--- src/rtl/axil_pkg.sv ---
// Shared AXI-Lite interconnect constants: master count and data width.
package axil_pkg;
  localparam int NUMBER_MASTER  = 2;
  localparam int AXI_DATA_WIDTH = 32;
endpackage

--- src/rtl/axil_crossbar_sm_rd.sv ---
// Slave-to-master R return path: tags each accepted AR with its master and steers R beats back in order.
// Optional macro AXIL_SM_RD_REG_EN inserts a 2-entry skid buffer between slave R and master R.
module axil_crossbar_sm_rd
  import axil_pkg::*;
#(
  parameter int MAX_OUTSTANDING = 4
) (
  input  logic                      aclk,
  input  logic                      areset,
  input  logic [NUMBER_MASTER-1:0]  grant_rd,
  input  logic                      s_axil_arvalid,
  input  logic                      s_axil_arready,
  output logic                      ar_block,
  input  logic [AXI_DATA_WIDTH-1:0] s_axil_rdata,
  input  logic [1:0]                s_axil_rresp,
  input  logic                      s_axil_rvalid,
  output logic                      s_axil_rready,
  output logic [AXI_DATA_WIDTH-1:0] m_axil_rdata [NUMBER_MASTER],
  output logic [1:0]                m_axil_rresp [NUMBER_MASTER],
  output logic [NUMBER_MASTER-1:0]  m_axil_rvalid,
  input  logic [NUMBER_MASTER-1:0]  m_axil_rready,
  output logic [$clog2(MAX_OUTSTANDING):0] outstanding
);

  localparam int IDX_W = (NUMBER_MASTER > 1) ? $clog2(NUMBER_MASTER) : 1;
  localparam int PTR_W = $clog2(MAX_OUTSTANDING);
  localparam int CNT_W = PTR_W + 1;

  logic [IDX_W-1:0] tag_mem_q [MAX_OUTSTANDING];
  logic [IDX_W-1:0] tag_mem_d [MAX_OUTSTANDING];
  logic [PTR_W-1:0] wr_ptr_q, wr_ptr_d, rd_ptr_q, rd_ptr_d;
  logic [CNT_W-1:0] count_q, count_d;

  logic             grant_any;
  logic [IDX_W-1:0] grant_idx;
  logic [IDX_W-1:0] head_idx;
  logic             full, empty, push, pop;

  // Lowest set bit wins when the grant is not one-hot.
  always_comb begin
    grant_idx = '0;
    for (int i = NUMBER_MASTER - 1; i >= 0; i--) begin
      if (grant_rd[i]) grant_idx = IDX_W'(i);
    end
  end

  assign grant_any   = |grant_rd;
  assign full        = (count_q == CNT_W'(MAX_OUTSTANDING));
  assign empty       = (count_q == '0);
  assign push        = s_axil_arvalid & s_axil_arready & ~full & grant_any;
  assign pop         = s_axil_rvalid & s_axil_rready;
  assign head_idx    = tag_mem_q[rd_ptr_q];
  assign ar_block    = full;
  assign outstanding = count_q;

  always_comb begin
    tag_mem_d = tag_mem_q;
    wr_ptr_d  = wr_ptr_q;
    rd_ptr_d  = rd_ptr_q;
    count_d   = count_q;
    if (push) begin
      tag_mem_d[wr_ptr_q] = grant_idx;
      wr_ptr_d            = wr_ptr_q + PTR_W'(1);
    end
    if (pop) rd_ptr_d = rd_ptr_q + PTR_W'(1);
    case ({push, pop})
      2'b10:   count_d = count_q + CNT_W'(1);
      2'b01:   count_d = count_q - CNT_W'(1);
      default: count_d = count_q;
    endcase
  end

  always_ff @(posedge aclk) begin
    if (areset) begin
      for (int i = 0; i < MAX_OUTSTANDING; i++) tag_mem_q[i] <= '0;
      wr_ptr_q <= '0;
      rd_ptr_q <= '0;
      count_q  <= '0;
    end else begin
      tag_mem_q <= tag_mem_d;
      wr_ptr_q  <= wr_ptr_d;
      rd_ptr_q  <= rd_ptr_d;
      count_q   <= count_d;
    end
  end

`ifdef AXIL_SM_RD_REG_EN
  logic [AXI_DATA_WIDTH-1:0] skid_data_q [2];
  logic [AXI_DATA_WIDTH-1:0] skid_data_d [2];
  logic [1:0]                skid_resp_q [2];
  logic [1:0]                skid_resp_d [2];
  logic [IDX_W-1:0]          skid_idx_q  [2];
  logic [IDX_W-1:0]          skid_idx_d  [2];
  logic                      skid_wr_q, skid_wr_d, skid_rd_q, skid_rd_d;
  logic [1:0]                skid_cnt_q, skid_cnt_d;
  logic                      skid_valid, skid_pop;
  logic [IDX_W-1:0]          skid_head;

  // Ready depends only on registered occupancy, breaking the master-to-slave ready path.
  assign s_axil_rready = ~empty & (skid_cnt_q != 2'd2);
  assign skid_valid    = (skid_cnt_q != 2'd0);
  assign skid_head     = skid_idx_q[skid_rd_q];
  assign skid_pop      = skid_valid & m_axil_rready[skid_head];

  always_comb begin
    skid_data_d = skid_data_q;
    skid_resp_d = skid_resp_q;
    skid_idx_d  = skid_idx_q;
    skid_wr_d   = skid_wr_q;
    skid_rd_d   = skid_rd_q;
    skid_cnt_d  = skid_cnt_q;
    if (pop) begin
      skid_data_d[skid_wr_q] = s_axil_rdata;
      skid_resp_d[skid_wr_q] = s_axil_rresp;
      skid_idx_d[skid_wr_q]  = head_idx;
      skid_wr_d              = ~skid_wr_q;
    end
    if (skid_pop) skid_rd_d = ~skid_rd_q;
    case ({pop, skid_pop})
      2'b10:   skid_cnt_d = skid_cnt_q + 2'd1;
      2'b01:   skid_cnt_d = skid_cnt_q - 2'd1;
      default: skid_cnt_d = skid_cnt_q;
    endcase
  end

  always_ff @(posedge aclk) begin
    if (areset) begin
      for (int i = 0; i < 2; i++) begin
        skid_data_q[i] <= '0;
        skid_resp_q[i] <= '0;
        skid_idx_q[i]  <= '0;
      end
      skid_wr_q  <= 1'b0;
      skid_rd_q  <= 1'b0;
      skid_cnt_q <= 2'd0;
    end else begin
      skid_data_q <= skid_data_d;
      skid_resp_q <= skid_resp_d;
      skid_idx_q  <= skid_idx_d;
      skid_wr_q   <= skid_wr_d;
      skid_rd_q   <= skid_rd_d;
      skid_cnt_q  <= skid_cnt_d;
    end
  end

  generate
    for (genvar gi = 0; gi < NUMBER_MASTER; gi++) begin : g_lane
      assign m_axil_rvalid[gi] = skid_valid & (skid_head == IDX_W'(gi));
      assign m_axil_rdata[gi]  = skid_valid ? skid_data_q[skid_rd_q] : '0;
      assign m_axil_rresp[gi]  = skid_valid ? skid_resp_q[skid_rd_q] : 2'b00;
    end
  endgenerate
`else
  // Zero-latency path: head tag steers valid forward and ready back.
  assign s_axil_rready = ~empty & m_axil_rready[head_idx];

  generate
    for (genvar gi = 0; gi < NUMBER_MASTER; gi++) begin : g_lane
      assign m_axil_rvalid[gi] = ~empty & s_axil_rvalid & (head_idx == IDX_W'(gi));
      assign m_axil_rdata[gi]  = empty ? '0 : s_axil_rdata;
      assign m_axil_rresp[gi]  = empty ? 2'b00 : s_axil_rresp;
    end
  endgenerate
`endif

endmodule
--- config.mk ---
export PLATFORM = ihp-sg13g2
export DESIGN_NAME = axil_crossbar_sm_rd
export DESIGN_NICKNAME = d
export VERILOG_FILES = /design/src/rtl/axil_pkg.sv /design/src/rtl/axil_crossbar_sm_rd.sv
export SDC_FILE = /design/constraint.sdc
export NUM_CORES = 1
export LEC_CHECK = 0
export ABC_AREA = 1
export ABC_CLOCK_PERIOD_IN_PS = 1620
export BUFFER_PORTS_ARGS = -buffer_cell sg13g2_buf_2
export CORE_MARGIN = 25
export CORE_UTILIZATION = 42
export CTS_BUF_LIST = sg13g2_buf_4 sg13g2_buf_8
export DETAILED_ROUTE_END_ITERATION = 16
export PLACE_DENSITY = 0.86
export SLEW_MARGIN = 5
export SYNTH_ARGS = -nofsm -noshare
export SYNTH_HDL_FRONTEND = slang
export SYNTH_SLANG_ARGS = --single-unit
--- constraint.sdc ---
create_clock -name aclk -period 1.62 [get_ports aclk]
set_input_delay 0.486 -clock aclk [delete_from_list [all_inputs] [get_ports aclk]]
set_output_delay 0.486 -clock aclk [all_outputs]
set_load 0.01 [all_outputs]
Word-level counts from Yosys, hierarchy flattened --
Cells that the tools add are included. Widths: inputs -> output; s select.
Storage, ports and cells: register bits after elaboration 11, latch bits 0, bits in writable memories 0, bits in read-only memories 0, input bits 43, output and inout port bits 75, word-level logic and storage cells 48, memories kept 0
Cells by class: $add $sub $neg 4, multipliers 0, div/mod/pow operators 0, magnitude comparators 4, equal/unequal tests 3, shifts and indexed selects 0, multiplexer cells 13, bitwise logic cells 13, reduce and logical (&&, ||, !) cells 4
Operator list (count):
- $mux 32 | 1
- $and 1x1->1 | 8
- $mux 1 | 7
- $ge 3x3->1 const B | 2
- $not 2->3 | 2
- $pmux 3 s2 | 1
- $add 2x1->2 const B | 2
- $bwmux 4 | 1
- $add 3x1->3 const B | 1
- $eq 3x3->1 const B | 1
- $logic_not 3->1 | 1
- $lt 3x1->1 const B | 1
- $not 1->1 | 3
- $sub 3x1->3 const B | 1
- $bmux 1 s2 | 1
- $demux 1 s2 | 1
- $eq 2x1->1 const B | 1
- $eq 2x2->1 const B | 1
- $lt 1x2->1 const B | 1
- $mux 2 | 1
- $reduce_bool 2->1 | 1
- $reduce_or 2->1 | 1
- $logic_and 1x1->1 | 1

Logic depth before layout (Yosys ltp) --
Gate-level depths: netlist of run 1.
depth after elaboration 10, depth in mapped cells 11, gate-level depth less buffers 11

Worst setup path before layout of run 1 --
OpenSTA, ideal clock, no wires.
path type reg2out, start point register count_q[0] (netlist: outstanding[0]), end point output port m_axil_rdata[32] (netlist name), arrival 813 ps, data required time 1134 ps, slack 321 ps, cell stages (with the launch flop) 7, path buffers 2, path through dfrbpq_1 > nor2_2 > inv_1 > nor2_2 > buf_1 > nor2b_1 > buf_1
RTL lines:
- start: declaration | RTL line axil_crossbar_sm_rd.sv:32 | logic [CNT_W-1:0] count_q, count_d;
- start signal: assignment | RTL line axil_crossbar_sm_rd.sv:83 | count_q <= count_d;
- end: declaration | RTL line axil_crossbar_sm_rd.sv:18 | output logic [AXI_DATA_WIDTH-1:0] m_axil_rdata [NUMBER_MASTER],

==> results of run 1 <==
-- layer usage --
metal	GRT usage	vias up
Metal2	0.156	587
Metal4	0	0
Metal5	0	-
Metal1	-	689
Metal3	0.128	13
-- synthesized netlist by cell type --
cell type,instances
buf_1,38
nor2b_1,38
nor2_1,18
inv_1,14
nor3_1,13
dfrbpq_1,11
nand2_1,11
nand3_1,7
nand2_2,4
a21oi_1,2
nor2_2,2
o21ai_1,2
xnor2_1,2
and3_1,1
inv_4,1
nand2b_1,1
nand3b_1,1
nand4_1,1
tiehi,1
-- flip-flops by register name, indices dropped and copies added (netlist names) --
register / flops
rd_ptr_q: 2
wr_ptr_q: 2
tag_mem_q: 4
outstanding: 3
-- per-stage QoR --
stage	hold slack (ns)	setup slack, ns	utilization	total power, uW	area, sq um
global placement	0.299	0.226	0.654	841	2740
detailed placement	0.306	0.204	0.654	847	2740
finish	0.311	0.0858	0.676	991	2830
CTS	0.318	0.00823	0.665	976	2790
global route	0.333	-0.0134	0.676	1040	2830
floorplan	0.270	0.321	-	624	1890
-- critical path, stage by stage (launching register included) --
cell and delay (ns):
dfrbpq_1 0.21, nor2_2 0.09, inv_1 0.06, nor2_2 0.13, buf_8 0.12, buf_1 0.11
nor2b_1 0.07, buf_2 0.10
-- power by group through the flow --
stage,combinational [uW],sequential (uW),clock (uW)
after floorplan,227,397,0
after global placement,443,398,0
after detailed placement,449,398,0
after CTS,451,393,132
after global routing,506,394,144
final,472,393,126
-- worst paths after layout --
kind | to | slack [ns] | depth (start not counted) | from
worst max register to register | outstanding[0]$_SDFFE_PP0P_ | 0.36 | 10 | rd_ptr_q[0]$_SDFFE_PP0P_
worst min-delay path | tag_mem_q[0]$_SDFFE_PP0P_ | 0.31 | 2 | tag_mem_q[0]$_SDFFE_PP0P_
worst min register to register | tag_mem_q[0]$_SDFFE_PP0P_ | 0.31 | 2 | tag_mem_q[0]$_SDFFE_PP0P_
worst max-delay path | m_axil_rdata[37] | 0.09 | 7 | outstanding[0]$_SDFFE_PP0P_
-- final cells by class --
class	count	area [sq um]	area share
clock buffer	3	43.5	0.0154
clock inverter	1	5.44	0.00192
inverter	15	87.1	0.0307
multi-input combinational	103	913	0.322
sequential	11	539	0.190
tie	11	79.8	0.0282
timing repair buffer	127	1170	0.412
-- kinds of logic (layout without fill, tap and decap cells) --
| group | after synthesis | count (layout) | synth area share |
|---|---|---|---|
| AO/OA/AOI/OAI | 4 | 4 | 0.0199 |
| XOR/XNOR | 2 | 2 | 0.0159 |
| buffers and inverters | 53 | 146 | 0.199 |
| flip-flops | 11 | 11 | 0.296 |
| other | 1 | 11 | 0.00398 |
| AND/OR/NAND/NOR | 97 | 97 | 0.465 |
-- what timing repair did --
action,in CTS,in global routing
setup buffers,0,5
hold buffers,0,0
resized for setup,0,2
setup endpoints to repair,0,27
==> metrics, run 1 <==
die span in x roughly 120 um; CTS buffer count 3; clk slew on worst S/H paths 0.04 ns; Setup CP Type reg -> out; routability cong. around 0.64; Max Clk Rate approximately 650 MHz; status complete, no violations; max-fanout violation count 0; relative slew slack 0.914; Die ar. about 0.013 sq mm; sw frac 0.319; Arrival @ worst endpoint ~1.1 ns; final period utilization 0.947; # Taps 0; CTS tree done; DP Cell Count 263; area leader, netlist dfrbpq_1; crit path launch type flop; drt pass-1 iters 4; number of global-route vias before repair between 1000 and 1500; fin. max-slew vios 0; Hold Crit Class reg -> reg; initial antenna violation count 0; Flop pwr share 0.397; setup tns final 0 ns; number of warnings issued by yosys 1; Metal2 Wirelength around 3400 um; CTS sink count 11; CTS H-Tree Depth 1; Pint 675 uW; Synth Instances 168; Net Switching 316 uW; Top Layer Used Metal4; CP Capture Type output pin; final global-route overflow total 0; Starting Density 0.434; WL Metal4 102 um; Yosys reg bits 11; Site Rows 17; Antenna Nets Post-Route 0; post-synth design cell area about 0.0018 sq mm; P&R area growth vs syn 55.6%; DRT iter0 DRCs between 60 and 70; Core ar. between 0.004 and 0.005 sq mm; WP data required roughly 1.1 ns; port buffer count 117; fin nets roughly 320; Skew-Pair Late Insertion Delay approximately 0.17 ns; most common cell after layout, fill and taps aside buf_2; proportion of power drawn by combinational gates 0.476; LEAKAGE slightly above 0.1 uW; fill count between 200 and 250; Hold Fails Final Rpt 0; VDD IR max between 2 and 2.5 mV; WL per Instance about 27 um; commonest non-fill, non-tap cells in the layout buf_2, nor2b_1, nor2_1; Final setup viols 0; # DRC 0; syn_area_per_cell around 11 sq um; CTS max path bufs 2; first-pass GRT wire length approximately 10000 um; routed wl Metal3 approximately 3700 um; IO Count approximately 120; Routed WL ~7200 um; gr usage total 0.0704; top cells by area, synth dfrbpq_1, nor2b_1, buf_1, nor2_1, nor3_1; DR vias 1289; P per Cell Area approximately 350 mW/mm^2; Detailed Place HPWL ~6700 um; die height roughly 120 um; clock share of power 0.127; largest net degree at the start of global routing 9; Tmin final about 1.5 ns; DR vias/cell about 4.8; Max-Cap Viols 0; post-synthesis sequential area ratio 0.296; Tightest Pin Transition between 0.2 and 0.25 ns; post-synth top area share 0.296; antenna cells 0; CP Max Fanout 7; share of cells above drive strength 1 0.476; root buf cell buf_4; synth unique cells 19; final std cells w/o fill around 270; Clock Skews around 0.0055 ns
Power figures use the tool's default switching activity.
==> run 2, diff against run 1 <==
Settings changed: ABC_CLOCK_PERIOD_IN_PS 1620 to unset, RECOVER_POWER set to 100.
==> metrics, run 2 (same netlist as run 1, synthesis figures left out) <==
CTS tree done (unchanged); die span in x 116 um (unchanged); LEAKAGE 0.103 uW (about the same); number of global-route vias before repair 1222 (unchanged); Max Clk Rate 651 MHz (was 652 MHz); antenna cells 0 (unchanged); CP bufs+invs 4 (unchanged); DR vias 1318 (was 1289); VDD IR max 2.54 mV (was 2.36 mV); Arrival @ worst endpoint 1.05 ns (about the same); IO Count 118 (unchanged); Final setup viols 0 (unchanged); DRT iter0 DRCs 82 (was 68); gr usage total 0.0704 (unchanged); routability cong. 0.636 (unchanged); port buffer count 117 (unchanged); Hold Crit Class reg -> reg (unchanged); Detailed Place HPWL 6650 um (unchanged); die height 116 um (unchanged); Crit path largest cell delay 0.21 ns (about the same); drt pass-1 iters 4 (unchanged); most flop-heavy register tag_mem_q (unchanged); Die ar. 0.0134 sq mm (unchanged); # Taps 0 (unchanged); CTS buffer count 3 (unchanged); Setup CP Type reg -> out (unchanged); DR vias/cell 4.86 (was 4.76); Hold Crit Start tag_mem_q[0]$_SDFFE_PP0P_ (unchanged); relative slew slack 0.913 (was 0.914); first-pass GRT wire length 10200 um (unchanged); fin nets 315 (unchanged); Skew-Pair Late Insertion Delay 0.17 ns (about the same); WL Metal4 83 um (was 102 um); Routed WL 7260 um (was 7240 um); clk slew on worst S/H paths 0.04 ns (about the same); final global-route overflow total 0 (unchanged); root buf cell buf_4 (unchanged); Tightest Pin Transition 0.217 ns (was 0.216 ns); CTS H-Tree Depth 1 (unchanged); Max-Cap Viols 0 (unchanged); most used cell, CP nor2_2 (unchanged); P per Cell Area 351 mW/mm^2 (was 350 mW/mm^2); Core ar. 0.00419 sq mm (unchanged); multi-input logic area 902 sq um (was 913 sq um); Slowest cell on crit path dfrbpq_1 (unchanged); WL per Instance 26.8 um (was 26.7 um); crit path launch type flop (unchanged); largest net degree at the start of global routing 9 (unchanged); minimum hold slack 0.312 ns (was 0.311 ns); Site Rows 17 (unchanged); FF-to-FF End outstanding[0]$_SDFFE_PP0P_ (unchanged); Largest register FFs 4 (unchanged); share of cells above drive strength 1 0.446 (was 0.476); Antenna Nets Post-Route 0 (unchanged); CTS max path bufs 2 (unchanged); fin. max-slew vios 0 (unchanged); Reg area 539 sq um (unchanged); routed wl Metal3 3740 um (was 3730 um); CP Max Fanout 7 (unchanged); Metal2 Wirelength 3440 um (was 3410 um); CP top delay family buffers and inverters (unchanged); # DRC 0 (unchanged); Starting Density 0.434 (unchanged); Hold Buf Count CTS 0 (unchanged); Tmin final 1.54 ns (was 1.53 ns); flop2flop setup slack 0.28 ns (was 0.36 ns); Clock Skews 0.00541 ns (was 0.00551 ns); fill count 249 (was 244); commonest non-fill, non-tap cells in the layout buf_2, nor2b_1, nor2_1 (unchanged); reg2reg start rd_ptr_q[0]$_SDFFE_PP0P_ (unchanged); CP Capture Type output pin (unchanged); WP data required 1.13 ns (about the same); Worst Hold End tag_mem_q[0]$_SDFFE_PP0P_ (unchanged); worst-path cell chain nor2_2, inv_1, nor2_2, buf_8, buf_1, nor2b_1, buf_2 (unchanged); max-fanout violation count 0 (unchanged); most common cell after layout, fill and taps aside buf_2 (unchanged); final period utilization 0.948 (was 0.947); FF-to-FF path depth 10 (unchanged); Finished Core Util 0.670 (was 0.676); P&R area growth vs syn 54.3% (was 55.6%); hold path cells 2 (unchanged); Hold Fails Final Rpt 0 (unchanged); status complete, no violations (unchanged); initial antenna violation count 0 (unchanged); CTS sink count 11 (unchanged)
==> run 2: cell types whose count changed in the layout (fill, tap and decap cells not counted) <==
cell,change
buf_1,+4
nand2_2,-3
inv_1,+1
inv_4,-1
buf_2,-4
nand2_1,+3
==> run 2: stage by stage <==
step | setup slack [ns] | setup TNS, ns | instance area, sq um | instances | total power (uW)
after floorplan | 0.321 | 0 | 1890 | 178 | 624
after global placement | 0.226 | 0 | 2740 | 263 | 841
after detailed placement | 0.204 | 0 | 2740 | 263 | 847
after CTS | 0.00823 | 0 | 2790 | 267 | 976
after global routing | -0.0115 | -0.0292 | 2810 | 271 | 1040
final | 0.0846 | 0 | 2810 | 271 | 987
==> run 2: power breakdown <==
part           switching [uW]  internal [uW]
Clock                    56.0           69.8
Combinational             250            218
Sequential               8.29            384
==> run 2: layout make-up <==
class	instances	share of cell area
inverter	15	0.0291
clock inverter	1	0.00194
sequential	11	0.192
timing repair buffer	127	0.413
clock buffer	3	0.0155
multi-input combinational	103	0.321
tie	11	0.0284
==> run 2: timing repair <==
item	CTS	global route
setup buffers	0	5
gates resized for setup	0	2
setup endpoints to repair	0	27
==> run 2: worst max-delay path by stage <==
| stage | from | to | slack [ns] | cells after the start |
|---|---|---|---|---|
| after floorplan | outstanding[0]$_SDFFE_PP0P_ | m_axil_rdata[32] | 0.32 | 6 |
| after CTS | outstanding[0]$_SDFFE_PP0P_ | m_axil_rdata[37] | 0.008 | 7 |
| final | outstanding[0]$_SDFFE_PP0P_ | m_axil_rdata[37] | 0.08 | 7 |
| after detailed placement | outstanding[0]$_SDFFE_PP0P_ | m_axil_rdata[37] | 0.20 | 7 |
| after global routing | outstanding[0]$_SDFFE_PP0P_ | m_axil_rdata[5] | -0.01 | 7 |
| after global placement | outstanding[0]$_SDFFE_PP0P_ | m_axil_rdata[13] | 0.23 | 7 |
==> run 2: routing by layer <==
layer / vias up / share of wire / global-route usage
Metal5: - / 0 / 0
Metal4: 0 / 0.011 / 0
Metal3: 19 / 0.51 / 0.128
Metal2: 609 / 0.47 / 0.156
Metal1: 690 / - / -
==> run 2: worst register-to-register path: stages, from the launching register on <==
cell and delay, ns:
dfrbpq_1 0.21, inv_1 0.09, nand2_2 0.04, nand3_1 0.10, nand2_1 0.12, nand2_1 0.07
nand2_1 0.05, nand3_1 0.20, xnor2_1 0.17, xnor2_1 0.11, nor2_1 0.06
==> run 3, diff against run 2 <==
Settings changed: CTS_CLUSTER_SIZE set to 5.
Clock period 1.62 ns to 1.9 ns, I/O delays scaled along.
==> metrics, run 3 (same netlist as run 1, synthesis figures left out) <==
status complete, no violations (unchanged); Tightest Pin Transition 0.201 ns (was 0.217 ns); CP Max Fanout 8 (was 7); min setup slack post-route 0.153 ns (was 0.0846 ns); CTS H-Tree Depth 1 (unchanged); CTS resizes 0 (unchanged); WL Metal4 36 um (was 83 um); RSZ-0062 raised after global routing false; Skew-Pair Late Insertion Delay 0.17 ns (about the same); DRT iter0 DRCs 72 (was 82); Arrival @ worst endpoint 1.18 ns (was 1.05 ns); Final setup viols 0 (unchanged); antenna cells 0 (unchanged); final global-route overflow total 0 (unchanged); die height 116 um (unchanged); CP bufs+invs 4 (unchanged); DR vias 1243 (was 1318); Crit path largest cell delay 0.21 ns (about the same); initial antenna violation count 0 (unchanged); fill count 274 (was 249); Detailed Place HPWL 6550 um (was 6650 um); Core ar. 0.00419 sq mm (unchanged); Slowest cell on crit path dfrbpq_1 (unchanged); most flop-heavy register tag_mem_q (unchanged); port buffer count 117 (unchanged); final period utilization 0.919; pre-CTS WS 0.329 ns (was 0.204 ns); CTS sink count 11 (unchanged); CTS buffer count 3 (unchanged); Max-Cap Viols 0 (unchanged); Clock Skews 0.00196 ns (was 0.00541 ns); Antenna Nets Post-Route 0 (unchanged); CTS tree done (unchanged); # Taps 0 (unchanged); gr usage total 0.0687 (was 0.0704); Hold Buf Count CTS 0 (unchanged); Max Clk Rate approximately 570 MHz; LEAKAGE 0.106 uW (was 0.103 uW); number of global-route vias before repair 1219 (was 1222); routed wl Metal3 3670 um (was 3740 um); Metal2 Wirelength 3220 um (was 3440 um); drt pass-1 iters 4 (unchanged); # DRC 0 (unchanged); WP data required 1.33 ns (was 1.13 ns); Setup CP Type reg -> out (unchanged); max-fanout violation count 0 (unchanged); root buf cell buf_4 (unchanged); setup tns final 0 ns (unchanged); Top Layer Used Metal4 (unchanged); Starting Density 0.434 (unchanged); DR vias/cell 4.66 (was 4.86); Routed WL 6930 um (was 7260 um); CP Capture Type output pin (unchanged); VDD IR max 3.43 mV (was 2.54 mV); P&R area growth vs syn 44.0% (was 54.3%); crit path launch type flop (unchanged); first-pass GRT wire length 9890 um (was 10200 um); die span in x 116 um (unchanged); worst-path cell chain nor2_2, inv_1, nor2_2, buf_1, buf_1, nor2b_1, buf_1 (was nor2_2, inv_1, nor2_2, buf_8, buf_1, nor2b_1, buf_2); WL per Instance 25.9 um (was 26.8 um); commonest non-fill, non-tap cells in the layout buf_1, buf_2, nor2b_1 (was buf_2, nor2b_1, nor2_1); routability cong. 0.656 (was 0.636); Die ar. 0.0134 sq mm (unchanged); most common cell after layout, fill and taps aside buf_1 (was buf_2); largest net degree at the start of global routing 9 (unchanged); fin. max-slew vios 0 (unchanged); CTS max path bufs 2 (unchanged); most used cell, CP buf_1 (was nor2_2); Tmin final around 1.7 ns; Hold Fails Final Rpt 0 (unchanged); Largest register FFs 4 (unchanged); fin nets 311 (was 315); setup bufs post-CTS 0 (unchanged); clk slew on worst S/H paths 0.04 ns (about the same); CP top delay family buffers and inverters (unchanged); relative slew slack 0.920 (was 0.913); IO Count 118 (unchanged); share of cells above drive strength 1 0.187 (was 0.446); Hold Crit Class reg -> reg (unchanged); Site Rows 17 (unchanged); P per Cell Area 295 mW/mm^2 (was 351 mW/mm^2)
## run 3: changes by cell type in the layout (fill, tap and decap cells not counted), sizes merged
cell	delta
buf	-4
## run 3: worst min-delay path, cell delays in order (launching register included)
cell	delay, ns
dfrbpq_1	0.18
a21oi_1	0.05
nor3_1	0.04
## run 3: where the power goes
| part | internal (uW) | switching, uW |
|---|---|---|
| registers | 328 | 6.39 |
| logic | 128 | 201 |
| clock network | 59.6 | 49.9 |
## run 3: cell type report
type	count	area [sq um]	area share
repair buffers	123	973	0.371
clock inverters	1	5.44	0.00207
inverters	15	81.6	0.0311
flip-flops and latches	11	539	0.205
tie cells	11	79.8	0.0304
clock buffers	3	43.5	0.0166
multi-input cells	103	902	0.344
## run 3: metal layers
layer / track usage / up-vias
Metal1: - / 679
Metal2: 0.147 / 556
Metal5: 0 / -
Metal3: 0.129 / 8
Metal4: 0 / 0
## run 3: worst paths after layout
check	from	endpoint	slack, ns	cells after the start
min	tag_mem_q[2]$_SDFFE_PP0P_	tag_mem_q[2]$_SDFFE_PP0P_	0.30	2
max reg2reg	rd_ptr_q[0]$_SDFFE_PP0P_	outstanding[0]$_SDFFE_PP0P_	0.59	10
max	outstanding[0]$_SDFFE_PP0P_	m_axil_rdata[62]	0.15	7
min reg2reg	tag_mem_q[2]$_SDFFE_PP0P_	tag_mem_q[2]$_SDFFE_PP0P_	0.30	2
## run 3: through the flow
stage	cells	utilization	hold slack (ns)	area [sq um]	power, uW
2_1_floorplan	178	-	0.270	1890	532
3_3_place_gp	263	0.649	0.290	2720	705
3_5_place_dp	263	0.649	0.289	2720	711
4_1_cts	267	0.661	0.301	2770	820
5_1_grt	267	0.625	0.343	2620	815
6_report	267	0.625	0.303	2620	773
